Note: the PDK is modified. The flow below ran on ASAP7 with modified .lib files, in which the cells' delays, pin capacitances and power were randomly rescaled. The results are therefore not those of the original ASAP7. The other PDK files (.lef, .gds, wire RC) are unchanged.

`config.mk`:
```
export PLATFORM = asap7
export DESIGN_NAME = uart_pg_loader
export DESIGN_NICKNAME = d
export VERILOG_FILES = /design/src/rtl/uart_pg_loader.sv
export SDC_FILE = /design/constraint.sdc
export NUM_CORES = 1
export LEC_CHECK = 0
export ABC_AREA = 1
export ABC_CLOCK_PERIOD_IN_PS = 290
export BC_NLDM_LIB_FILES = /design/modified/asap7sc7p5t_AO_RVT_FF_nldm_211120.lib /design/modified/asap7sc7p5t_INVBUF_RVT_FF_nldm_220122.lib /design/modified/asap7sc7p5t_OA_RVT_FF_nldm_211120.lib /design/modified/asap7sc7p5t_SIMPLE_RVT_FF_nldm_211120.lib /design/modified/asap7sc7p5t_SEQ_RVT_FF_nldm_220123.lib
export BUFFER_PORTS_ARGS = -buffer_cell BUFx4_ASAP7_75t_R
export CAP_MARGIN = 20
export CORE_ASPECT_RATIO = 1.2
export CORE_MARGIN = 2.5
export CORE_UTILIZATION = 61
export CORNER = BC
export DETAILED_ROUTE_END_ITERATION = 10
export GPL_TIMING_DRIVEN = 0
export HOLD_SLACK_MARGIN = 6.0
export PLACE_DENSITY_LB_ADDON = 0.05
export SLEW_MARGIN = 20
export SYNTH_ARGS = -nofsm -noshare
export SYNTH_HDL_FRONTEND = slang
export SYNTH_SLANG_ARGS = --single-unit
```
`constraint.sdc`:
```
# times in ps, capacitances in fF
create_clock -name pg_clk_i -period 290 [get_ports pg_clk_i]
set_input_delay 14.5 -clock pg_clk_i [delete_from_list [all_inputs] [get_ports pg_clk_i]]
set_output_delay 14.5 -clock pg_clk_i [all_outputs]
set_load 1 [all_outputs]
```
`src/rtl/uart_pg_loader.sv`:
```
// Purpose : frames the UART byte stream into 16-bit words and writes them into the BIOS RAM.
// Latency : the RAM write is registered one cycle after the high data byte is accepted.
// Backpress: none; bytes are taken whenever rx_valid_i pulses, and there is no ready signal.
//
// Ports:
//   pg_clk_i, pg_rstn_i   program clock and asynchronous active-low reset
//   rx_data_i, rx_valid_i byte stream from uart_rx, as a one-cycle strobe
//   pg_wen/pg_din/pg_adr  RAM write strobe, data {hi, lo} and word address
//   pg_done               image loaded; sticky until reset; hands the RAM to the CPU side
//   pg_err                frame error (timeout or checksum); cleared by the next SYNC byte
//   pg_busy               a frame is in progress
// Build option: define PG_CHECKSUM_EN to add the trailing XOR checksum byte and its check.
module uart_pg_loader #(
  parameter logic [7:0]  SYNC_BYTE      = 8'hA5,
  parameter logic [15:0] ADR_BASE       = 16'h0000,
  parameter logic [23:0] TIMEOUT_CYCLES = 24'd5_000_000
) (
  input  logic        pg_clk_i,
  input  logic        pg_rstn_i,
  input  logic [7:0]  rx_data_i,
  input  logic        rx_valid_i,
  output logic        pg_wen,
  output logic [15:0] pg_din,
  output logic [15:0] pg_adr,
  output logic        pg_done,
  output logic        pg_err,
  output logic        pg_busy
);

`ifdef PG_CHECKSUM_EN
  typedef enum logic [2:0] {
    S_IDLE, S_LEN_L, S_LEN_H, S_DAT_L, S_DAT_H, S_DONE, S_ERR, S_CHK
  } state_t;
`else
  typedef enum logic [2:0] {
    S_IDLE, S_LEN_L, S_LEN_H, S_DAT_L, S_DAT_H, S_DONE, S_ERR
  } state_t;
`endif

  state_t      state;
  logic [15:0] len;
  logic [7:0]  lo_byte;
  logic [15:0] index;
  logic [23:0] tmo_cnt;
`ifdef PG_CHECKSUM_EN
  logic [7:0]  csum;
`endif

  always_ff @(posedge pg_clk_i or negedge pg_rstn_i) begin
    if (!pg_rstn_i) begin
      state   <= S_IDLE;
      len     <= '0;
      lo_byte <= '0;
      index   <= '0;
      tmo_cnt <= '0;
`ifdef PG_CHECKSUM_EN
      csum    <= '0;
`endif
      pg_wen  <= 1'b0;
      pg_din  <= '0;
      pg_adr  <= '0;
      pg_done <= 1'b0;
      pg_err  <= 1'b0;
      pg_busy <= 1'b0;
    end else begin
      pg_wen <= 1'b0;
      case (state)
        S_IDLE, S_ERR: begin
          // Only a SYNC byte opens a frame; re-sync from ERR starts over at index 0.
          if (rx_valid_i && rx_data_i == SYNC_BYTE) begin
            state   <= S_LEN_L;
            pg_err  <= 1'b0;
            pg_busy <= 1'b1;
            index   <= '0;
            tmo_cnt <= '0;
`ifdef PG_CHECKSUM_EN
            csum    <= '0;
`endif
          end
        end
        // pg_done follows DONE by one cycle so the last write lands before the RAM mux flips.
        S_DONE: pg_done <= 1'b1;
        default: begin
          if (rx_valid_i) begin
            tmo_cnt <= '0;
`ifdef PG_CHECKSUM_EN
            if (state != S_CHK) csum <= csum ^ rx_data_i;
`endif
            case (state)
              S_LEN_L: begin
                len[7:0] <= rx_data_i;
                state    <= S_LEN_H;
              end
              S_LEN_H: begin
                len[15:8] <= rx_data_i;
                if ({rx_data_i, len[7:0]} == 16'd0) begin
`ifdef PG_CHECKSUM_EN
                  state <= S_CHK;
`else
                  state   <= S_DONE;
                  pg_busy <= 1'b0;
`endif
                end else begin
                  state <= S_DAT_L;
                end
              end
              S_DAT_L: begin
                lo_byte <= rx_data_i;
                state   <= S_DAT_H;
              end
              S_DAT_H: begin
                pg_wen <= 1'b1;
                pg_din <= {rx_data_i, lo_byte};
                pg_adr <= ADR_BASE + index;  // wraps modulo 2^16
                index  <= index + 16'd1;
                if (index == len - 16'd1) begin
`ifdef PG_CHECKSUM_EN
                  state <= S_CHK;
`else
                  state   <= S_DONE;
                  pg_busy <= 1'b0;
`endif
                end else begin
                  state <= S_DAT_L;
                end
              end
`ifdef PG_CHECKSUM_EN
              S_CHK: begin
                pg_busy <= 1'b0;
                if (rx_data_i == csum) begin
                  state   <= S_DONE;
                  pg_done <= 1'b1;
                end else begin
                  state  <= S_ERR;
                  pg_err <= 1'b1;
                end
              end
`endif
              default: ;
            endcase
          end else if (tmo_cnt == TIMEOUT_CYCLES - 24'd1) begin
            // Words already written stay in RAM; only the frame is abandoned.
            state   <= S_ERR;
            pg_err  <= 1'b1;
            pg_busy <= 1'b0;
          end else begin
            tmo_cnt <= tmo_cnt + 24'd1;
          end
        end
      endcase
    end
  end

endmodule

```
`asap7_excerpts/config.mk`:
```
# From asap7/config.mk (excerpt)
# The design's config.mk overrides what is set with ?=.
export DONT_USE_CELLS          = *x1p*_ASAP7* *xp*_ASAP7*
export DONT_USE_CELLS          += SDF* ICG*
export IO_PLACER_H             ?= M4
export IO_PLACER_V             ?= M5
export PLACE_DENSITY ?= 0.60
export MIN_ROUTING_LAYER       ?= M2
export MIN_CLK_ROUTING_LAYER   ?= M4
export MAX_ROUTING_LAYER       ?= M7
```
`asap7_excerpts/tech.lef`:
```
# From asap7/lef/asap7_tech_1x_201209.lef (excerpt)
LAYER M1
  TYPE ROUTING ;
  DIRECTION VERTICAL ;
  PITCH 0.036 ;
  WIDTH 0.018 ;
END M1
LAYER M2
  TYPE ROUTING ;
  DIRECTION HORIZONTAL ;
  WIDTH 0.018 ;
  PITCH 0.045 0.036 ;
END M2
LAYER M3
  TYPE ROUTING ;
  DIRECTION VERTICAL ;
  PITCH 0.036 ;
  WIDTH 0.018 ;
END M3
LAYER M4
  TYPE ROUTING ;
  DIRECTION HORIZONTAL ;
  PITCH 0.048 ;
  WIDTH 0.024 ;
END M4
LAYER M5
  TYPE ROUTING ;
  DIRECTION VERTICAL ;
  PITCH 0.048 ;
  WIDTH 0.024 ;
END M5
LAYER M6
  TYPE ROUTING ;
  DIRECTION HORIZONTAL ;
  PITCH 0.064 ;
  WIDTH 0.032 ;
END M6
LAYER M7
  TYPE ROUTING ;
  DIRECTION VERTICAL ;
  PITCH 0.064 ;
  WIDTH 0.032 ;
  TYPE ROUTING ;
  DIRECTION VERTICAL ;
END M7
# From asap7/lef/asap7sc7p5t_28_R_1x_220121a.lef (excerpt)
SITE asap7sc7p5t
  CLASS CORE ;
  SIZE 0.054 BY 0.270 ;
END asap7sc7p5t
```
`asap7_excerpts/setRC.tcl`:
```
# From asap7/setRC.tcl (excerpt)
# kohm/um and fF/um, for estimates until the routed wires are extracted.
set_layer_rc -layer M2 -resistance 4.62311E-02 -capacitance 1.84542E-01
set_layer_rc -layer M3 -resistance 3.63251E-02 -capacitance 1.53955E-01
set_layer_rc -layer M4 -resistance 2.03083E-02 -capacitance 1.89434E-01
set_layer_rc -layer M5 -resistance 1.93005E-02 -capacitance 1.71593E-01
set_layer_rc -layer M6 -resistance 1.18619E-02 -capacitance 1.76146E-01
set_layer_rc -layer M7 -resistance 1.25311E-02 -capacitance 1.47030E-01
set_wire_rc -signal -resistance 3.23151E-02 -capacitance 1.73323E-01
set_wire_rc -clock -resistance 5.13971E-02 -capacitance 1.44549E-01
```
`asap7_excerpts/modified/cells.lib`:
```
/* modified .lib: these are not the original PDK's values */
/* Excerpt of the modified library that the flow read. It holds, for a selection of cell families,
   the type with the most total area after synthesis of run 1. Some cells of the worst setup path
   after synthesis of run 1 are included. Some of that path's arcs have their delay table, with only
   the index points near the path's slews and loads. The other tables are samples, cut to their
   first index points. All files have the units and conditions of the first. Other cells, attributes
   and tables are omitted. */
/* /design/modified/asap7sc7p5t_AO_RVT_FF_nldm_211120.lib (modified) */
library (asap7sc7p5t_AO_RVT_FF_nldm_211120) {
  delay_model : table_lookup;
  capacitive_load_unit (1,ff);
  leakage_power_unit : "1pW";
  time_unit : "1ps";
  voltage_unit : "1V";
  input_threshold_pct_fall : 50;
  input_threshold_pct_rise : 50;
  nom_voltage : 0.77;
  output_threshold_pct_fall : 50;
  output_threshold_pct_rise : 50;
  slew_lower_threshold_pct_fall : 10;
  slew_lower_threshold_pct_rise : 10;
  slew_upper_threshold_pct_fall : 90;
  slew_upper_threshold_pct_rise : 90;
  lu_table_template (delay_template_7x7_x1) {
    variable_1 : input_net_transition;
    variable_2 : total_output_net_capacitance;
  }
  cell (AO21x1_ASAP7_75t_R) {
    area : 0.08748;
    leakage_power () {
      value : 64.7919;
    }
    pin (Y) {
      direction : output;
      function : "(A1 * A2) + (B)";
      max_capacitance : 46.08;
      timing () {
        related_pin : "A1";
        timing_sense : positive_unate;
        timing_type : combinational;
        cell_rise (delay_template_7x7_x1) {
          index_1 ("5, 10");
          index_2 ("0.72, 1.44");
          values ( \
            "9.8444, 11.6605", \
            "10.5454, 12.3644" \
          );
        }
      }
    }
    pin (A1) {
      direction : input;
      capacitance : 0.489806;
    }
    pin (A2) {
      direction : input;
      capacitance : 0.500997;
    }
    pin (B) {
      direction : input;
      capacitance : 0.501226;
    }
  }
}
/* /design/modified/asap7sc7p5t_INVBUF_RVT_FF_nldm_220122.lib (modified) */
library (asap7sc7p5t_INVBUF_RVT_FF_nldm_211120) {
  lu_table_template (delay_template_7x7_x1) {
    variable_1 : input_net_transition;
    variable_2 : total_output_net_capacitance;
  }
  power_lut_template (power_template_7x7_x1) {
    variable_1 : input_transition_time;
    variable_2 : total_output_net_capacitance;
  }
  cell (BUFx2_ASAP7_75t_R) {
    area : 0.0729;
    leakage_power () {
      value : 60.885;
    }
    pin (Y) {
      direction : output;
      function : "A";
      max_capacitance : 92.16;
    }
    pin (A) {
      direction : input;
      capacitance : 0.484715;
    }
  }
  cell (BUFx6f_ASAP7_75t_R) {
    area : 0.1458;
    pin (Y) {
      direction : output;
      function : "A";
      max_capacitance : 184.32;
      timing () {
        related_pin : "A";
        timing_sense : positive_unate;
        timing_type : combinational;
        cell_fall (delay_template_7x7_x1) {
          index_1 ("5, 10");
          index_2 ("5.76, 11.52");
          values ( \
            "10.3685, 12.5063", \
            "11.6876, 13.8411" \
          );
        }
      }
    }
    pin (A) {
      direction : input;
      capacitance : 1.11985;
    }
  }
  cell (INVx1_ASAP7_75t_R) {
    area : 0.04374;
    leakage_power () {
      value : 19.8959;
    }
    pin (Y) {
      direction : output;
      function : "!A";
      max_capacitance : 46.08;
      timing () {
        related_pin : "A";
        timing_sense : negative_unate;
        timing_type : combinational;
        cell_fall (delay_template_7x7_x1) {
          index_1 ("5, 10, 20");
          index_2 ("0.72, 1.44, 2.88, 5.76");
          values ( \
            "3.19162, 4.33758, 6.61596, 11.1515", \
            "4.01909, 5.39696, 7.7314, 12.2227", \
            "5.06015, 6.90894, 9.76405, 14.4495" \
          );
        }
      }
      internal_power () {
        related_pin : "A";
        rise_power (power_template_7x7_x1) {
          index_1 ("5, 10");
          index_2 ("0.72, 1.44");
          values ( \
            "0.182653, 0.188116", \
            "0.175864, 0.179152" \
          );
        }
      }
    }
    pin (A) {
      direction : input;
      capacitance : 0.533298;
    }
  }
}
/* /design/modified/asap7sc7p5t_OA_RVT_FF_nldm_211120.lib (modified) */
library (asap7sc7p5t_OA_RVT_FF_nldm_211120) {
  lu_table_template (delay_template_7x7_x1) {
    variable_1 : input_net_transition;
    variable_2 : total_output_net_capacitance;
  }
  cell (OA21x2_ASAP7_75t_R) {
    area : 0.10206;
    leakage_power () {
      value : 94.7144;
    }
    pin (Y) {
      direction : output;
      function : "(A1 * B) + (A2 * B)";
      max_capacitance : 92.16;
      timing () {
        related_pin : "A2";
        timing_sense : positive_unate;
        timing_type : combinational;
        cell_fall (delay_template_7x7_x1) {
          index_1 ("5, 10");
          index_2 ("1.44, 2.88, 5.76");
          values ( \
            "11.4857, 13.1755, 15.9796", \
            "12.4358, 14.0909, 16.8924" \
          );
        }
      }
    }
    pin (A1) {
      direction : input;
      capacitance : 0.575072;
    }
    pin (A2) {
      direction : input;
      capacitance : 0.603096;
    }
    pin (B) {
      direction : input;
      capacitance : 0.591779;
    }
  }
}
/* /design/modified/asap7sc7p5t_SIMPLE_RVT_FF_nldm_211120.lib (modified) */
library (asap7sc7p5t_SIMPLE_RVT_FF_nldm_250407) {
  lu_table_template (delay_template_7x7) {
    variable_1 : input_net_transition;
    variable_2 : total_output_net_capacitance;
  }
  power_lut_template (power_template_7x7) {
    variable_1 : input_transition_time;
    variable_2 : total_output_net_capacitance;
  }
  cell (AND3x1_ASAP7_75t_R) {
    area : 0.08748;
    cell_leakage_power : 39.3342;
    leakage_power () {
      value : 39.3342;
    }
    pin (Y) {
      direction : output;
      function : "(A * B * C)";
      max_capacitance : 46.08;
    }
    pin (A) {
      direction : input;
      capacitance : 0.496525;
    }
    pin (B) {
      direction : input;
      capacitance : 0.46546;
    }
    pin (C) {
      direction : input;
      capacitance : 0.490517;
    }
  }
  cell (AND3x2_ASAP7_75t_R) {
    area : 0.10206;
    pin (Y) {
      direction : output;
      function : "(A * B * C)";
      max_capacitance : 92.16;
      timing () {
        related_pin : "C";
        timing_sense : positive_unate;
        timing_type : combinational;
        cell_rise (delay_template_7x7) {
          index_1 ("5, 10");
          index_2 ("1.44, 2.88, 5.76");
          values ( \
            "15.436, 17.6054, 21.2011", \
            "15.9518, 18.1181, 21.7157" \
          );
        }
      }
    }
    pin (A) {
      direction : input;
      capacitance : 0.497136;
    }
    pin (B) {
      direction : input;
      capacitance : 0.465375;
    }
    pin (C) {
      direction : input;
      capacitance : 0.490594;
    }
  }
  cell (NAND2x1_ASAP7_75t_R) {
    area : 0.08748;
    cell_leakage_power : 39.4323;
    leakage_power () {
      value : 39.4323;
    }
    pin (Y) {
      direction : output;
      function : "(!A) + (!B)";
      max_capacitance : 46.08;
      internal_power () {
        related_pin : "B";
        rise_power (power_template_7x7) {
          index_1 ("5, 10");
          index_2 ("0.72, 1.44");
          values ( \
            "0.295251, 0.322805", \
            "0.269286, 0.293192" \
          );
        }
      }
    }
    pin (A) {
      direction : input;
      capacitance : 0.787655;
    }
    pin (B) {
      direction : input;
      capacitance : 0.788801;
    }
  }
  cell (NAND2x2_ASAP7_75t_R) {
    area : 0.1458;
    pin (Y) {
      direction : output;
      function : "(!A) + (!B)";
      max_capacitance : 92.16;
      timing () {
        related_pin : "A";
        timing_sense : negative_unate;
        timing_type : combinational;
        cell_fall (delay_template_7x7) {
          index_1 ("5, 10, 20");
          index_2 ("1.44, 2.88, 5.76, 11.52");
          values ( \
            "3.32946, 4.22265, 5.96567, 9.41988", \
            "3.8185, 4.81275, 6.58452, 10.0555", \
            "4.45746, 5.60542, 7.6231, 11.2273" \
          );
        }
      }
    }
    pin (A) {
      direction : input;
      capacitance : 1.53234;
    }
    pin (B) {
      direction : input;
      capacitance : 1.62188;
    }
  }
  cell (NOR2x1_ASAP7_75t_R) {
    area : 0.08748;
    cell_leakage_power : 31.6523;
    leakage_power () {
      value : 31.6523;
    }
    pin (Y) {
      direction : output;
      function : "(!A * !B)";
      max_capacitance : 46.08;
      timing () {
        related_pin : "A";
        timing_sense : negative_unate;
        timing_type : combinational;
        cell_rise (delay_template_7x7) {
          index_1 ("5, 10");
          index_2 ("0.72, 1.44, 2.88");
          values ( \
            "6.0407, 7.72253, 11.012", \
            "7.12574, 8.86125, 12.1671" \
          );
        }
      }
    }
    pin (A) {
      direction : input;
      capacitance : 0.99139;
    }
    pin (B) {
      direction : input;
      capacitance : 1.00481;
    }
  }
  cell (OR3x1_ASAP7_75t_R) {
    area : 0.08748;
    pin (Y) {
      direction : output;
      function : "(A) + (B) + (C)";
      max_capacitance : 46.08;
      timing () {
        related_pin : "A";
        timing_sense : positive_unate;
        timing_type : combinational;
        cell_fall (delay_template_7x7) {
          index_1 ("5, 10, 20");
          index_2 ("1.44, 2.88");
          values ( \
            "11.5156, 13.8973", \
            "12.1998, 14.5852", \
            "13.7938, 16.1792" \
          );
        }
      }
    }
    pin (A) {
      direction : input;
      capacitance : 0.45105;
    }
    pin (B) {
      direction : input;
      capacitance : 0.423099;
    }
    pin (C) {
      direction : input;
      capacitance : 0.445925;
    }
  }
  cell (OR4x1_ASAP7_75t_R) {
    area : 0.10206;
    cell_leakage_power : 37.5596;
    leakage_power () {
      value : 37.5596;
    }
    pin (Y) {
      direction : output;
      function : "(A) + (B) + (C) + (D)";
      max_capacitance : 46.08;
    }
    pin (A) {
      direction : input;
      capacitance : 0.453282;
    }
    pin (B) {
      direction : input;
      capacitance : 0.423415;
    }
    pin (C) {
      direction : input;
      capacitance : 0.42251;
    }
    pin (D) {
      direction : input;
      capacitance : 0.435006;
    }
  }
  cell (TIEHIx1_ASAP7_75t_R) {
    area : 0.04374;
    cell_leakage_power : 0.812955;
    leakage_power () {
      value : 0.812955;
    }
    pin (H) {
      direction : output;
      function : "1";
    }
  }
  cell (XOR2x2_ASAP7_75t_R) {
    area : 0.16038;
    cell_leakage_power : 164.029;
    leakage_power () {
      value : 164.029;
    }
    pin (Y) {
      direction : output;
      function : "(A * !B) + (!A * B)";
      max_capacitance : 92.16;
      timing () {
        related_pin : "A";
        timing_sense : non_unate;
        timing_type : combinational;
        cell_rise (delay_template_7x7) {
          index_1 ("5, 10, 20");
          index_2 ("1.44, 2.88");
          values ( \
            "19.9503, 22.183", \
            "21.2175, 23.4539", \
            "23.4215, 25.6597" \
          );
        }
      }
    }
    pin (A) {
      direction : input;
      capacitance : 0.68712;
    }
    pin (B) {
      direction : input;
      capacitance : 0.746401;
    }
  }
}
/* /design/modified/asap7sc7p5t_SEQ_RVT_FF_nldm_220123.lib (modified) */
library (asap7sc7p5t_SEQ_RVT_FF_nldm_220123) {
  lu_table_template (delay_template_7x7) {
    variable_1 : input_net_transition;
    variable_2 : total_output_net_capacitance;
  }
  power_lut_template (passive_power_template_7x1) {
    variable_1 : input_transition_time;
  }
  cell (DFFASRHQNx1_ASAP7_75t_R) {
    area : 0.37908;
    leakage_power () {
      value : 194.484;
    }
    pin (QN) {
      direction : output;
      function : "IQN";
      max_capacitance : 46.08;
      timing () {
        related_pin : "CLK";
        timing_sense : non_unate;
        timing_type : rising_edge;
        cell_rise (delay_template_7x7) {
          index_1 ("5, 10, 20");
          index_2 ("2.88, 5.76");
          values ( \
            "25.468, 30.7909", \
            "26.3084, 31.6302", \
            "27.7976, 33.1211" \
          );
        }
      }
    }
    pin (CLK) {
      direction : input;
      capacitance : 0.472963;
      internal_power () {
        when : "(!D * !RESETN * !SETN * !QN)";
        rise_power (passive_power_template_7x1) {
          index_1 ("5, 10");
          values ( \
            "0.31443, 0.30988" \
          );
        }
      }
    }
    pin (D) {
      direction : input;
      capacitance : 0.586023;
    }
    pin (RESETN) {
      direction : input;
      capacitance : 0.754734;
    }
    pin (SETN) {
      direction : input;
      capacitance : 1.09459;
    }
    ff (IQN,IQNN) {
      clear : "!SETN";
      clocked_on : "CLK";
      next_state : "!D";
      preset : "!RESETN";
    }
  }
}
```
(results with the modified .lib)
---- Yosys cells after proc, flatten, opt, wreduce, memory -nomap -nowiden ----
Index checks and enable logic that the tools add are counted.
storage, ports and cells
  bits in registers ....................... 103
  input bits .............................. 11
  output and inout port bits .............. 36
  word-level logic and storage cells ...... 80
cells by class
  add/sub/neg operators ................... 3
  equal/unequal tests ..................... 16
  mux-type cells .......................... 29
  bitwise gates (word level) .............. 2
  reduce and logical (&&, ||, !) cells .... 18
operators by type and width
  cell                   count
  $mux 24                3
  $mux 16                3
  $pmux 24 s2            1
  $pmux 16 s2            1
  $add 24x1->24 const B  1
  $eq 24x23->1 const B   1
  $add 16x1->16 const B  1
  $eq 16x16->1           1
  $logic_not 16->1       1
  $sub 16x1->16 const B  1
  $mux 3                 5
  $reduce_and 3->1       5
  $pmux 3 s4             1
  $reduce_and 4->1       3
  $mux 1                 11
  $eq 3x3->1 const B     3
  $eq 8x8->1 const B     1
  $ne 4x4->1 const B     2
  $eq 3x2->1 const B     2
  $ne 6x1->1 const B     1
  $pmux 1 s2             3
  $pmux 3 s2             1
  $reduce_and 6->1       1
  $reduce_bool 2->1      3
  11 further kinds       12

---- Depth between registers and ports, before layout ----
Gate-level depths: netlist of run 1.
  word-level depth ........................ 6
  gate-level depth with buffers ........... 16
  mapped depth without buffers ............ 16

---- Worst setup path after synthesis of run 1 ----
Ideal clock, no wire load.
  path kind ............................... register -> register
  start ................................... register state[2]
  end ..................................... register tmo_cnt[6]
  library setup time ...................... 8.0 ps
  data arrival time ....................... 128.2 ps
  data required time ...................... 282.0 ps
  path slack .............................. 153.8 ps
  cell stages (with the launch flop) ...... 12
  path buffers ............................ 2
  clock period less this slack ............ 136.2 ps
  path through ............................ DFFASRHQNx1 INVx2 NAND2x1 INVx1 OR3x1 BUFx6f OA21x2 NAND2x2 NAND2x2 BUFx12f NAND2x2 AND3x2
on the way
  word-level cells in the longest chain between the ends .. 4
  elaborated cells between the ends (all ways) .. 9
  those cells by class .................... eq/ne (4); mux (1); bitwise (1); reduce/logical (3)
ends and longest elaborated chain
  what                                                       RTL line  text
  start, declared                                            40        state_t state;
  start signal, assigned                                     51        state <= S_IDLE;
  start signal, assigned                                     71        state <= S_LEN_L;
  start signal, assigned                                     92        state <= S_LEN_H;
  $eq 3x3->1 or $logic_not 3->1 (tied branches)              67        case (state)
  $reduce_or 2->1                                            -
  $ne 3x2->1 (no source line) or $ne 2x2->1 (tied branches)  -
  $reduce_and 3->1 (no source line)                          -
  end signal, assigned                                       147       tmo_cnt <= tmo_cnt + 24'd1;
  end, declared                                              44        logic [23:0] tmo_cnt;
Parallel ways exist; a longest one is shown, timed or not.
A chain may end at the register's enable or synchronous reset.

---- Final worst setup path of run 1 ----
  start ................................... register state[2]
  end ..................................... register index[7]
on the way
  word-level cells in the longest chain between the ends .. 4
  elaborated cells between the ends (all ways) .. 11
  those cells by class .................... eq/ne (4); mux (1); bitwise (1); reduce/logical (5)
ends and longest elaborated chain
  what                                                              RTL line  text
  $eq 3x3->1 or $logic_not 3->1 (tied branches)                     67
  $reduce_or 2->1                                                   -
  $ne 2x2->1 (no source line) or $reduce_bool 2->1 (tied branches)  -
  $reduce_and 4->1 (no source line)                                 -
  end signal, assigned                                              115       index <= index + 16'd1;
  end, declared                                                     43        logic [15:0] index;
Parallel ways exist; a longest one is shown, timed or not.

---- Use of the excerpt's cells after synthesis of run 1 ----
instances and area
  library cell                   count  area of all instances (sq um)
  DFFASRHQNx1                    103    39.045
  NAND2x1                        194    16.971
  INVx1                          141    6.167
  OA21x2                         60     6.124
  XOR2x2                         16     2.566
  OR4x1                          20     2.041
  NOR2x1                         21     1.837
  BUFx2                          15     1.094
  AO21x1                         12     1.050
  AND3x1                         10     0.875
  NAND2x2                        5      0.729
  OR3x1                          4      0.350
  BUFx6f                         1      0.146
  AND3x2                         1      0.102
  TIEHIx1                        1      0.044
  types not in the excerpt (16)  124    15.805
  total                          728    94.945

---- Slew, load and delay along the worst setup path after synthesis of run 1 ----
Ideal clock, no wire load.
start of the path
  path kind ............................... register -> register
  clock arrival at the launching flip-flop .. 0.0 ps
arcs
  library cell  pins       edge in and out  input transition (ps)  load capacitance (fF)  arc delay (ps)  output arrival (ps)
  DFFASRHQNx1   CLK to QN  rise to rise     0.0                    3.07                   25.0            25.0
  INVx2         A to Y     rise to fall     15.7                   1.55                   4.5             29.5
  NAND2x1       B to Y     fall to rise     5.2                    2.03                   5.9             35.4
  INVx1         A to Y     rise to fall     10.7                   2.40                   7.1             42.4
  OR3x1         A to Y     fall to fall     9.6                    1.54                   12.3            54.7
  BUFx6f        A to Y     fall to fall     7.0                    7.13                   11.4            66.2
  OA21x2        A2 to Y    fall to fall     7.4                    4.70                   15.4            81.5
  NAND2x2       B to Y     fall to rise     10.9                   6.99                   9.4             91.0
  NAND2x2       A to Y     rise to fall     15.4                   5.62                   7.1             98.0
  BUFx12f       A to Y     fall to fall     10.0                   10.69                  12.0            110.0
  NAND2x2       B to Y     fall to rise     7.0                    1.28                   4.0             114.0
  AND3x2        C to Y     rise to rise     5.6                    0.59                   14.2            128.2
at the end point
  data arrival time ....................... 128.2 ps
  data required time ...................... 282.0 ps
  path slack .............................. 153.8 ps

(results with the modified .lib)
==> results.json, run 1 <==
{
  "clkTransAtPathRegs_ps": 19,
  "use_m3_pct": 17.7,
  "grt_max_degree": 104,
  "top_level_ports": 47,
  "n_antenna_cell": 0,
  "hold_viol_final": 2,
  "use_m2_pct": 13.8,
  "synth_cell_types": 31,
  "synthCells": 728,
  "worstSetupStartpoint": "state[2]",
  "synthArstFlopShare_pct": 100,
  "ff2ff_path_depth": 12,
  "synth-warning-count": 1,
  "core_um2": 150,
  "violations": "negative hold slack",
  "total_power_mw": 2.67,
  "cp-endpoint": "index[7]",
  "clockRootBuffer": "BUFx4",
  "postCtsSetupRepairBufs": 0,
  "clock_latency_ps": 39,
  "synth-seq-area-share_pct": 41.1,
  "avgRoutedWirePerCell_um": 1.81,
  "peakVddDrop_mv": 6.21,
  "crit_fanout": 10,
  "fin_hold_ws_ps": -1.10,
  "cp.required_ps": 320,
  "tightest_slew_ps": 221,
  "status": "finished with violations",
  "cap_viol_max_count": 0,
  "firstDrtPassIters": 4,
  "final_area_um2": 111,
  "cts-resized-gates": 0,
  "initial_utilization_pct": 63.3,
  "worstPathArrival_ps": 192,
  "wl_m3_um": 1060,
  "maxSlewViolCount": 0,
  "critPathKind": "flip-flop to flip-flop",
  "portBuffers": 46,
  "row_count": 49,
  "fill_cells": 796,
  "layout_min_cycle_time_ps": 161,
  "fin_crit_sh_pct": 55.7,
  "leakagePower_nw": 42.2,
  "ys_ff_latch": 103,
  "grt_pass1_vias": 6223,
  "dieArea_um2": 306,
  "r2r_start": "state[2]",
  "r2r_slack_ps": 129,
  "gp_congestion": 0.571,
  "die_y_um": 18.7,
  "mostFrequentLayoutCells": "NAND2x1 (194), INVx1 (141), DFFASRHQNx1 (103), TIEHIx1 (103), OA21x2 (60)",
  "vias": 6458,
  "setup_viol": 0,
  "wl_um": 1830,
  "skew_ps": 3.76,
  "place_hpwl_um": 1420,
  "synth_top_flop_cell": "DFFASRHQNx1",
  "cts-buffers-inserted": 9,
  "use_m4_pct": 2.39,
  "fp.dieW_um": 16.4,
  "powerDensity_nw_per_um2": 24100,
  "cp-start-kind": "flip-flop",
  "overflow": 0,
  "postSynthAreaPerCell_um2": 0.130,
  "grt_pass1_wl_um": 2980,
  "ant_nets": 0,
  "grt_busiest_layer": "M3",
  "syn2layout_area_growth_pct": 16.9,
  "synth_area_um2": 94.9,
  "ctsHtreeMaxLevel": 3,
  "final_nets": 919,
  "clock-sinks": 103,
  "cts_tree": "done",
  "hp-class": "input pin to async pin",
  "drc": 0,
  "track_usage_pct": 7.40,
  "via_per_inst": 6.39,
  "final_core_util_pct": 74.0,
  "wl_m4_um": 153,
  "drive_gt1_share_pct": 22.2,
  "drt_iter0_drc": 179,
  "m2Wirelength_um": 576,
  "r2r_end": "index[7]",
  "dpl_cell_area_um2": 107,
  "fmax_mhz": 6190,
  "worst_setup_path_end_kind": "flip-flop",
  "layout_commonest_cell": "NAND2x1",
  "slew-limit-headroom_pct": 30.8,
  "clock_path_buffers": 2,
  "rsz0062_at_grt": "no",
  "finalSetupTns_ps": 0
}
## worst min-delay path by stage
stage                      start           to  slack [ps]  cells past startpoint
floorplan              pg_rstn_i     index[0]           5                      0
global placement         pg_done      pg_done          19                      1
detailed placement       pg_done      pg_done          19                      1
CTS                 rx_data_i[4]   pg_din[12]           8                      5
global route        rx_data_i[4]   pg_din[12]           6                      5
finish                 pg_rstn_i  tmo_cnt[14]          -1                      2
## cell type report
cell class / count / area, µm² / share of cell area (%)
multi-input combinational: 458 / 47.6 / 42.9
sequential: 103 / 39.0 / 35.2
inverter: 146 / 6.46 / 5.82
timing repair buffer: 67 / 6.23 / 5.61
tie: 103 / 4.51 / 4.06
tap: 98 / 2.86 / 2.57
buffer: 20 / 1.76 / 1.59
clock inverter: 6 / 1.50 / 1.35
clock buffer: 10 / 1.04 / 0.932
## power by group
part | leakage [nW] | switching (mW) | internal (mW)
sequential | 12.2 | 0.134 | 0.720
clock | 0.899 | 0.190 | 0.150
combinational | 29.2 | 0.685 | 0.794
## worst max-delay path, cell delays in order (launching register included)
cell	delay (ps)
DFFASRHQNx1	29
INVx2	5
NAND2x1	7
INVx1	8
OR3x1	13
BUFx6f	12
INVx1	12
NAND2x1	10
NAND2x2	12
INVx2	9
OR4x1	15
NAND2x1	4
AND3x1	12
## sequential cells by signal (all words and copies together) (netlist names)
register / count
tmo_cnt: 24
index: 16
len: 16
pg_adr: 16
pg_din: 16
lo_byte: 8
state: 3
pg_busy: 1
pg_done: 1
pg_err: 1
pg_wen: 1
## repair_timing
item | in CTS | in global routing
hold endpoints to repair | 33 | 4
setup endpoints to repair | 0 | 0
hold buffers | 20 | 1
## layer usage
layer / part of all wire (%) / vias to the layer above
M1: - / 2547
M3: 58 / 323
M6: 0 / 0
M7: 0 / -
M4: 8.3 / 50
M5: 2.1 / 0
M2: 31 / 3538
## cells by family after synthesis
group / Yosys count / synth area share, %
other cells: 1 / 0.0461
flops: 103 / 41.1
simple gates: 321 / 33.8
xor+xnor: 18 / 3.04
compound gates: 119 / 13.4
buf+inv: 166 / 8.66
## synth_stat cells, types with 3 or more instances
| master | count | area share (%) |
|---|---|---|
| OR5x1 | 12 | 1.5 |
| NOR2x1 | 21 | 1.9 |
| AO21x1 | 12 | 1.1 |
| NAND3x1 | 40 | 6.8 |
| INVx2 | 5 | 0.31 |
| DFFASRHQNx1 | 103 | 41 |
| BUFx3 | 3 | 0.28 |
| NAND2x2 | 5 | 0.77 |
| AND3x1 | 10 | 0.92 |
| AOI21x1 | 7 | 0.86 |
| OR4x1 | 20 | 2.1 |
| XOR2x2 | 16 | 2.7 |
| OR3x1 | 4 | 0.37 |
| OAI21x1 | 34 | 4.2 |
| OR2x2 | 7 | 0.64 |
| OA211x2 | 3 | 0.37 |
| OA21x2 | 60 | 6.4 |
| AND4x1 | 5 | 0.54 |
| INVx1 | 141 | 6.5 |
| BUFx2 | 15 | 1.2 |
| NAND2x1 | 194 | 18 |
## metrics by stage
| stage | std cells | worst slack, ps |
|---|---|---|
| 3_5_place_dp | 974 | 135 |
| 5_1_grt | 1011 | 125 |
| 6_report | 1011 | 129 |
| 4_1_cts | 1010 | 132 |
| 2_1_floorplan | 830 | 154 |
| 3_3_place_gp | 974 | 136 |
No activity file was read; power rests on OpenSTA's default activity.
==> run 2: changes to the inputs <==
Settings changed: ABC_CLOCK_PERIOD_IN_PS 290 to 170.
Clock period 290 ps to 170 ps, I/O delays scaled along.
(results with the modified .lib)
==> run 2 against run 1 <==
Compared with the run above:
- the flow now finishes without violations
- routed wire length grew 2.1%
- count of clock-buffer cells in the layout is the same
- die area is the same
- global-route usage grew 0.093 points
- first-iteration DRC count grew 16%
- critical endpoint unchanged
==> results.json, run 2 (synthesis gave the netlist of run 1 again) <==
{
  "fill_cells": 792,
  "hp-class": "input pin to async pin",
  "via_per_inst": 6.45,
  "setup_viol": 0,
  "multi_input_area_um2": 47.6,
  "row_count": 49,
  "hold_viol_final": 0,
  "portBuffers": 46,
  "drc": 0,
  "largest_reg_flops": 24,
  "powerDensity_nw_per_um2": 41100,
  "clkTransAtPathRegs_ps": 19,
  "ant_nets": 0,
  "cp-start-kind": "flip-flop",
  "firstDrtPassIters": 3,
  "pre_cts_ws_ps": 15.2,
  "syn2layout_area_growth_pct": 17.6,
  "skew_ps": 3.72,
  "mostFrequentLayoutCells": "NAND2x1 (194), INVx1 (141), DFFASRHQNx1 (103), TIEHIx1 (103), OA21x2 (60)",
  "tightest_slew_ps": 225,
  "finalSetupTns_ps": 0,
  "layout_min_cycle_time_ps": 161,
  "cp.required_ps": 200,
  "drive_gt1_share_pct": 22.9,
  "initial_utilization_pct": 63.3,
  "r2r_end": "index[7]",
  "layout_commonest_cell": "NAND2x1",
  "core_um2": 150,
  "status": "finished, final reports clean",
  "avgRoutedWirePerCell_um": 1.84,
  "worst_setup_path_end_kind": "flip-flop",
  "grt_pass1_wl_um": 3010,
  "final_nets": 927,
  "ff2ff_path_depth": 12,
  "final_area_um2": 112,
  "ctsHtreeMaxLevel": 3,
  "r2r_start": "state[2]",
  "setup_slack_ps": 9.18,
  "register_area_um2": 39.0,
  "track_usage_pct": 7.50,
  "worstPathArrival_ps": 191,
  "gp_congestion": 0.571,
  "slew-limit-headroom_pct": 29.6,
  "leakagePower_nw": 42.5,
  "maxSlewViolCount": 0,
  "cts_tree": "done",
  "n_antenna_cell": 0,
  "critPathKind": "flip-flop to flip-flop",
  "crit_fanout": 10,
  "rsz0062_at_grt": "no",
  "grt_max_degree": 104,
  "wl_m4_um": 165,
  "dieArea_um2": 306,
  "fp.dieW_um": 16.4,
  "overflow": 0,
  "fin_crit_sh_pct": 94.6,
  "clock-sinks": 103,
  "clock_latency_ps": 39,
  "clockRootBuffer": "BUFx4",
  "clock_path_buffers": 2,
  "cts-resized-gates": 0,
  "die_y_um": 18.7,
  "place_hpwl_um": 1420,
  "wl_um": 1870,
  "cts-buffers-inserted": 9,
  "peakVddDrop_mv": 10.8,
  "postCtsSetupRepairBufs": 0,
  "dpl_cell_area_um2": 107,
  "cap_viol_max_count": 0,
  "drt_iter0_drc": 208,
  "r2r_slack_ps": 9,
  "top_register": "tmo_cnt",
  "wl_m3_um": 1090,
  "m2Wirelength_um": 580,
  "grt_pass1_vias": 6256,
  "fmax_mhz": 6220,
  "vias": 6571,
  "top_level_ports": 47
}
## run 2: layout make-up
type	instances	share of cell area [%]
Multi-Input combinational cell	458	42.7
Timing Repair Buffer	75	6.10
Tie cell	103	4.04
Clock buffer	10	0.927
Inverter	146	5.79
Sequential cell	103	35.0
Clock inverter	6	1.35
Tap cell	98	2.56
Buffer	20	1.58
## run 2: metal layers
metal / share of wire, % / global-route usage, % / vias to the layer above
M7: 0 / 0 / -
M5: 1.9 / 1.47 / 0
M4: 8.8 / 2.36 / 45
M2: 31 / 14.1 / 3599
M3: 58 / 17.9 / 364
M6: 0 / 0 / 0
M1: - / - / 2563
## run 2: worst max-delay path, cell delays in order (launching register included)
cell,delay (ps)
DFFASRHQNx1,29
INVx2,5
NAND2x1,7
INVx1,8
OR3x1,13
BUFx6f,12
INVx1,12
NAND2x1,10
NAND2x2,12
INVx2,9
OR4x1,15
NAND2x1,4
AND3x1,12
## run 2: worst max-delay path by stage
stage                     startpoint    endpoint  cells past startpoint
after floorplan             state[2]  tmo_cnt[6]                     11
final                       state[2]    index[7]                     12
after detailed placement    state[2]    index[7]                     12
after CTS                   state[2]    index[7]                     12
after global placement      state[2]    index[7]                     12
after global routing        state[2]    index[7]                     12
## run 2: stage by stage
step | hold WS, ps | instances | power [mW] | utilization (%)
6_report | 1.24 | 1019 | 4.59 | 74.4
5_1_grt | 6.53 | 1019 | 4.75 | 74.4
4_1_cts | 6.01 | 1015 | 4.60 | 74.2
3_5_place_dp | 19.4 | 974 | 3.99 | 71.3
3_3_place_gp | 19.1 | 974 | 3.96 | 71.3
2_1_floorplan | -0.797 | 830 | 3.36 | -
## run 2: timing repair
action                                  in CTS  in global routing
hold endpoints to repair                    39                  8
endpoints found under the setup margin       0                  0
hold buffers                                25                  4
## run 2: report_power, final
part	leakage (nW)	internal, mW	switching [mW]
Clock	0.899	0.255	0.323
Sequential	12.2	1.23	0.230
Combinational	29.4	1.38	1.18
Total	42.5	2.86	1.73
==> run 3: changes to the inputs <==
Settings changed: CTS_BUF_LIST set to BUFx4_ASAP7_75t_R BUFx8_ASAP7_75t_R.
(results with the modified .lib)
==> run 3 against run 2 <==
Compared with the run above:
- the flow now finishes with violations (negative hold slack)
- non-clock buffer count did not move
- clock power down 3%
- highest routed layer unchanged
- utilization about the same
- critical path depth stayed put
- largest power group unchanged
- count of clock-buffer cells in the layout decreased by 1
- critical path type unchanged
- combinational power about the same
- register-to-register slack hardly changed
- power down 0.27%
- sequential cell count did not move
==> results.json, run 3 (synthesis gave the netlist of run 1 again) <==
{
  "mostFrequentLayoutCells": "NAND2x1 (194), INVx1 (141), DFFASRHQNx1 (103), TIEHIx1 (103), OA21x2 (60)",
  "drc": 0,
  "layout_commonest_cell": "NAND2x1",
  "ant_nets": 0,
  "top_register": "tmo_cnt",
  "slew-limit-headroom_pct": 24.1,
  "worstPathArrival_ps": 190,
  "initial_utilization_pct": 63.3,
  "fmax_mhz": 6260,
  "grt_max_degree": 104,
  "cp-start-kind": "flip-flop",
  "gp_congestion": 0.571,
  "cp.required_ps": 200,
  "firstDrtPassIters": 4,
  "hold_viol_final": 2,
  "clock_path_buffers": 2,
  "clock-sinks": 103,
  "maxSlewViolCount": 0,
  "final_nets": 927,
  "finalSetupTns_ps": 0,
  "powerDensity_nw_per_um2": 41000,
  "cap_viol_max_count": 0,
  "leakagePower_nw": 42.5,
  "power.share.clock_pct": 12.3,
  "cts_tree": "done",
  "peakVddDrop_mv": 10.9,
  "status": "finished with violations",
  "die_y_um": 18.7,
  "avgRoutedWirePerCell_um": 1.85,
  "power_frac_comb_pct": 55.8,
  "largest_reg_flops": 24,
  "via_per_inst": 6.43,
  "skew_ps": 4.05,
  "dieArea_um2": 306,
  "cts-resized-gates": 0,
  "drt_iter0_drc": 237,
  "core_um2": 150,
  "track_usage_pct": 7.53,
  "cp-endpoint": "index[7]",
  "worstSetupStartpoint": "state[2]",
  "dpl_cell_area_um2": 107,
  "fin_hold_ws_ps": -3.75,
  "clockRootBuffer": "BUFx4",
  "cts-buffers-inserted": 9,
  "crit_fanout": 10,
  "sequentialPowerShare_pct": 31.9,
  "syn2layout_area_growth_pct": 17.5,
  "sw_frac_of_total_pct": 37.9,
  "hp-class": "input pin to async pin",
  "grt_pass1_vias": 6231,
  "drive_gt1_share_pct": 22.9,
  "fp.dieW_um": 16.4,
  "setup_viol": 0,
  "n_antenna_cell": 0,
  "tightest_slew_ps": 243,
  "fin_crit_sh_pct": 93.9,
  "clkTransAtPathRegs_ps": 19,
  "r2r_end": "index[7]",
  "row_count": 49,
  "r2r_slack_ps": 10,
  "violations": "negative hold slack",
  "final_area_um2": 112,
  "grt_pass1_wl_um": 3010,
  "top_level_ports": 47,
  "clock_latency_ps": 40,
  "portBuffers": 46,
  "ff2ff_path_depth": 12,
  "r2r_start": "state[2]",
  "p_int_mw": 2.84,
  "switching_power_mw": 1.73,
  "total_power_mw": 4.58,
  "final_core_util_pct": 74.4,
  "worst_setup_path_end_kind": "flip-flop",
  "vias": 6555,
  "place_hpwl_um": 1420,
  "overflow": 0,
  "ctsHtreeMaxLevel": 3,
  "layout_min_cycle_time_ps": 160,
  "critPathKind": "flip-flop to flip-flop",
  "wl_um": 1890,
  "rsz0062_at_grt": "no"
}
[run 3: changes by cell type in the layout (fill, tap and decap cells not counted)]
| cell | delta |
|---|---|
| BUFx4f | -1 |
| INVx2 | +1 |
[run 3: worst min-delay path by stage]
stage	from	depth (start not counted)	slack, ps	endpoint
final	pg_rstn_i	3	-4	tmo_cnt[14]
after global routing	rx_data_i[7]	4	6	len[15]
after CTS	rx_data_i[4]	4	6	len[12]
after detailed placement	pg_done	1	19	pg_done
after global placement	pg_done	1	19	pg_done
after floorplan	pg_rstn_i	0	-0.8	index[0]
[run 3: area by class of cell]
| cell class | instances | area [µm²] |
|---|---|---|
| Multi-Input combinational cell | 458 | 47.6 |
| Sequential cell | 103 | 39.0 |
| Fill cell | 801 | 38.5 |
| Timing Repair Buffer | 75 | 6.81 |
| Inverter | 146 | 6.46 |
| Tie cell | 103 | 4.51 |
| Tap cell | 98 | 2.86 |
| Buffer | 20 | 1.76 |
| Clock inverter | 7 | 1.56 |
| Clock buffer | 9 | 0.919 |
[run 3: worst max-delay path: stages (launching register included)]
cell         delay (ps)
DFFASRHQNx1          29
INVx2                 5
NAND2x1               7
INVx1                 8
OR3x1                13
BUFx6f               12
INVx1                12
NAND2x1              10
NAND2x2              12
INVx2                 9
OR4x1                15
NAND2x1               4
AND3x1               12
[run 3: power groups by stage]
| stage | Combinational (mW) | Clock [mW] | Sequential (mW) |
|---|---|---|---|
| floorplan | 1.93 | 0 | 1.43 |
| global placement | 2.49 | 0 | 1.47 |
| CTS | 2.56 | 0.562 | 1.46 |
| detailed placement | 2.51 | 0 | 1.48 |
| finish | 2.55 | 0.563 | 1.46 |
| global route | 2.67 | 0.590 | 1.48 |
[run 3: per-layer routing]
| layer | track usage [%] | wire length [µm] | vias up |
|---|---|---|---|
| M6 | 0 | 0 | 0 |
| M3 | 17.9 | 1090 | 357 |
| M5 | 1.43 | 39 | 0 |
| M7 | 0 | 0 | - |
| M1 | - | - | 2563 |
| M2 | 14.3 | 595 | 3581 |
| M4 | 2.48 | 165 | 54 |
[run 3: timing repair]
| action | in CTS | in global routing |
|---|---|---|
| endpoints found under the hold margin | 39 | 8 |
| hold buffers | 25 | 4 |
| setup buffers | 0 | 0 |
| setup endpoints to repair | 0 | 0 |
[run 3: metrics by stage]
| stage | hold slack [ps] | setup slack [ps] | std cells |
|---|---|---|---|
| floorplan | -0.797 | 33.8 | 830 |
| global placement | 19.1 | 15.7 | 974 |
| detailed placement | 19.4 | 15.2 | 974 |
| CTS | 6.10 | 11.7 | 1015 |
| global route | 6.18 | 4.74 | 1019 |
| finish | -3.75 | 10.3 | 1019 |
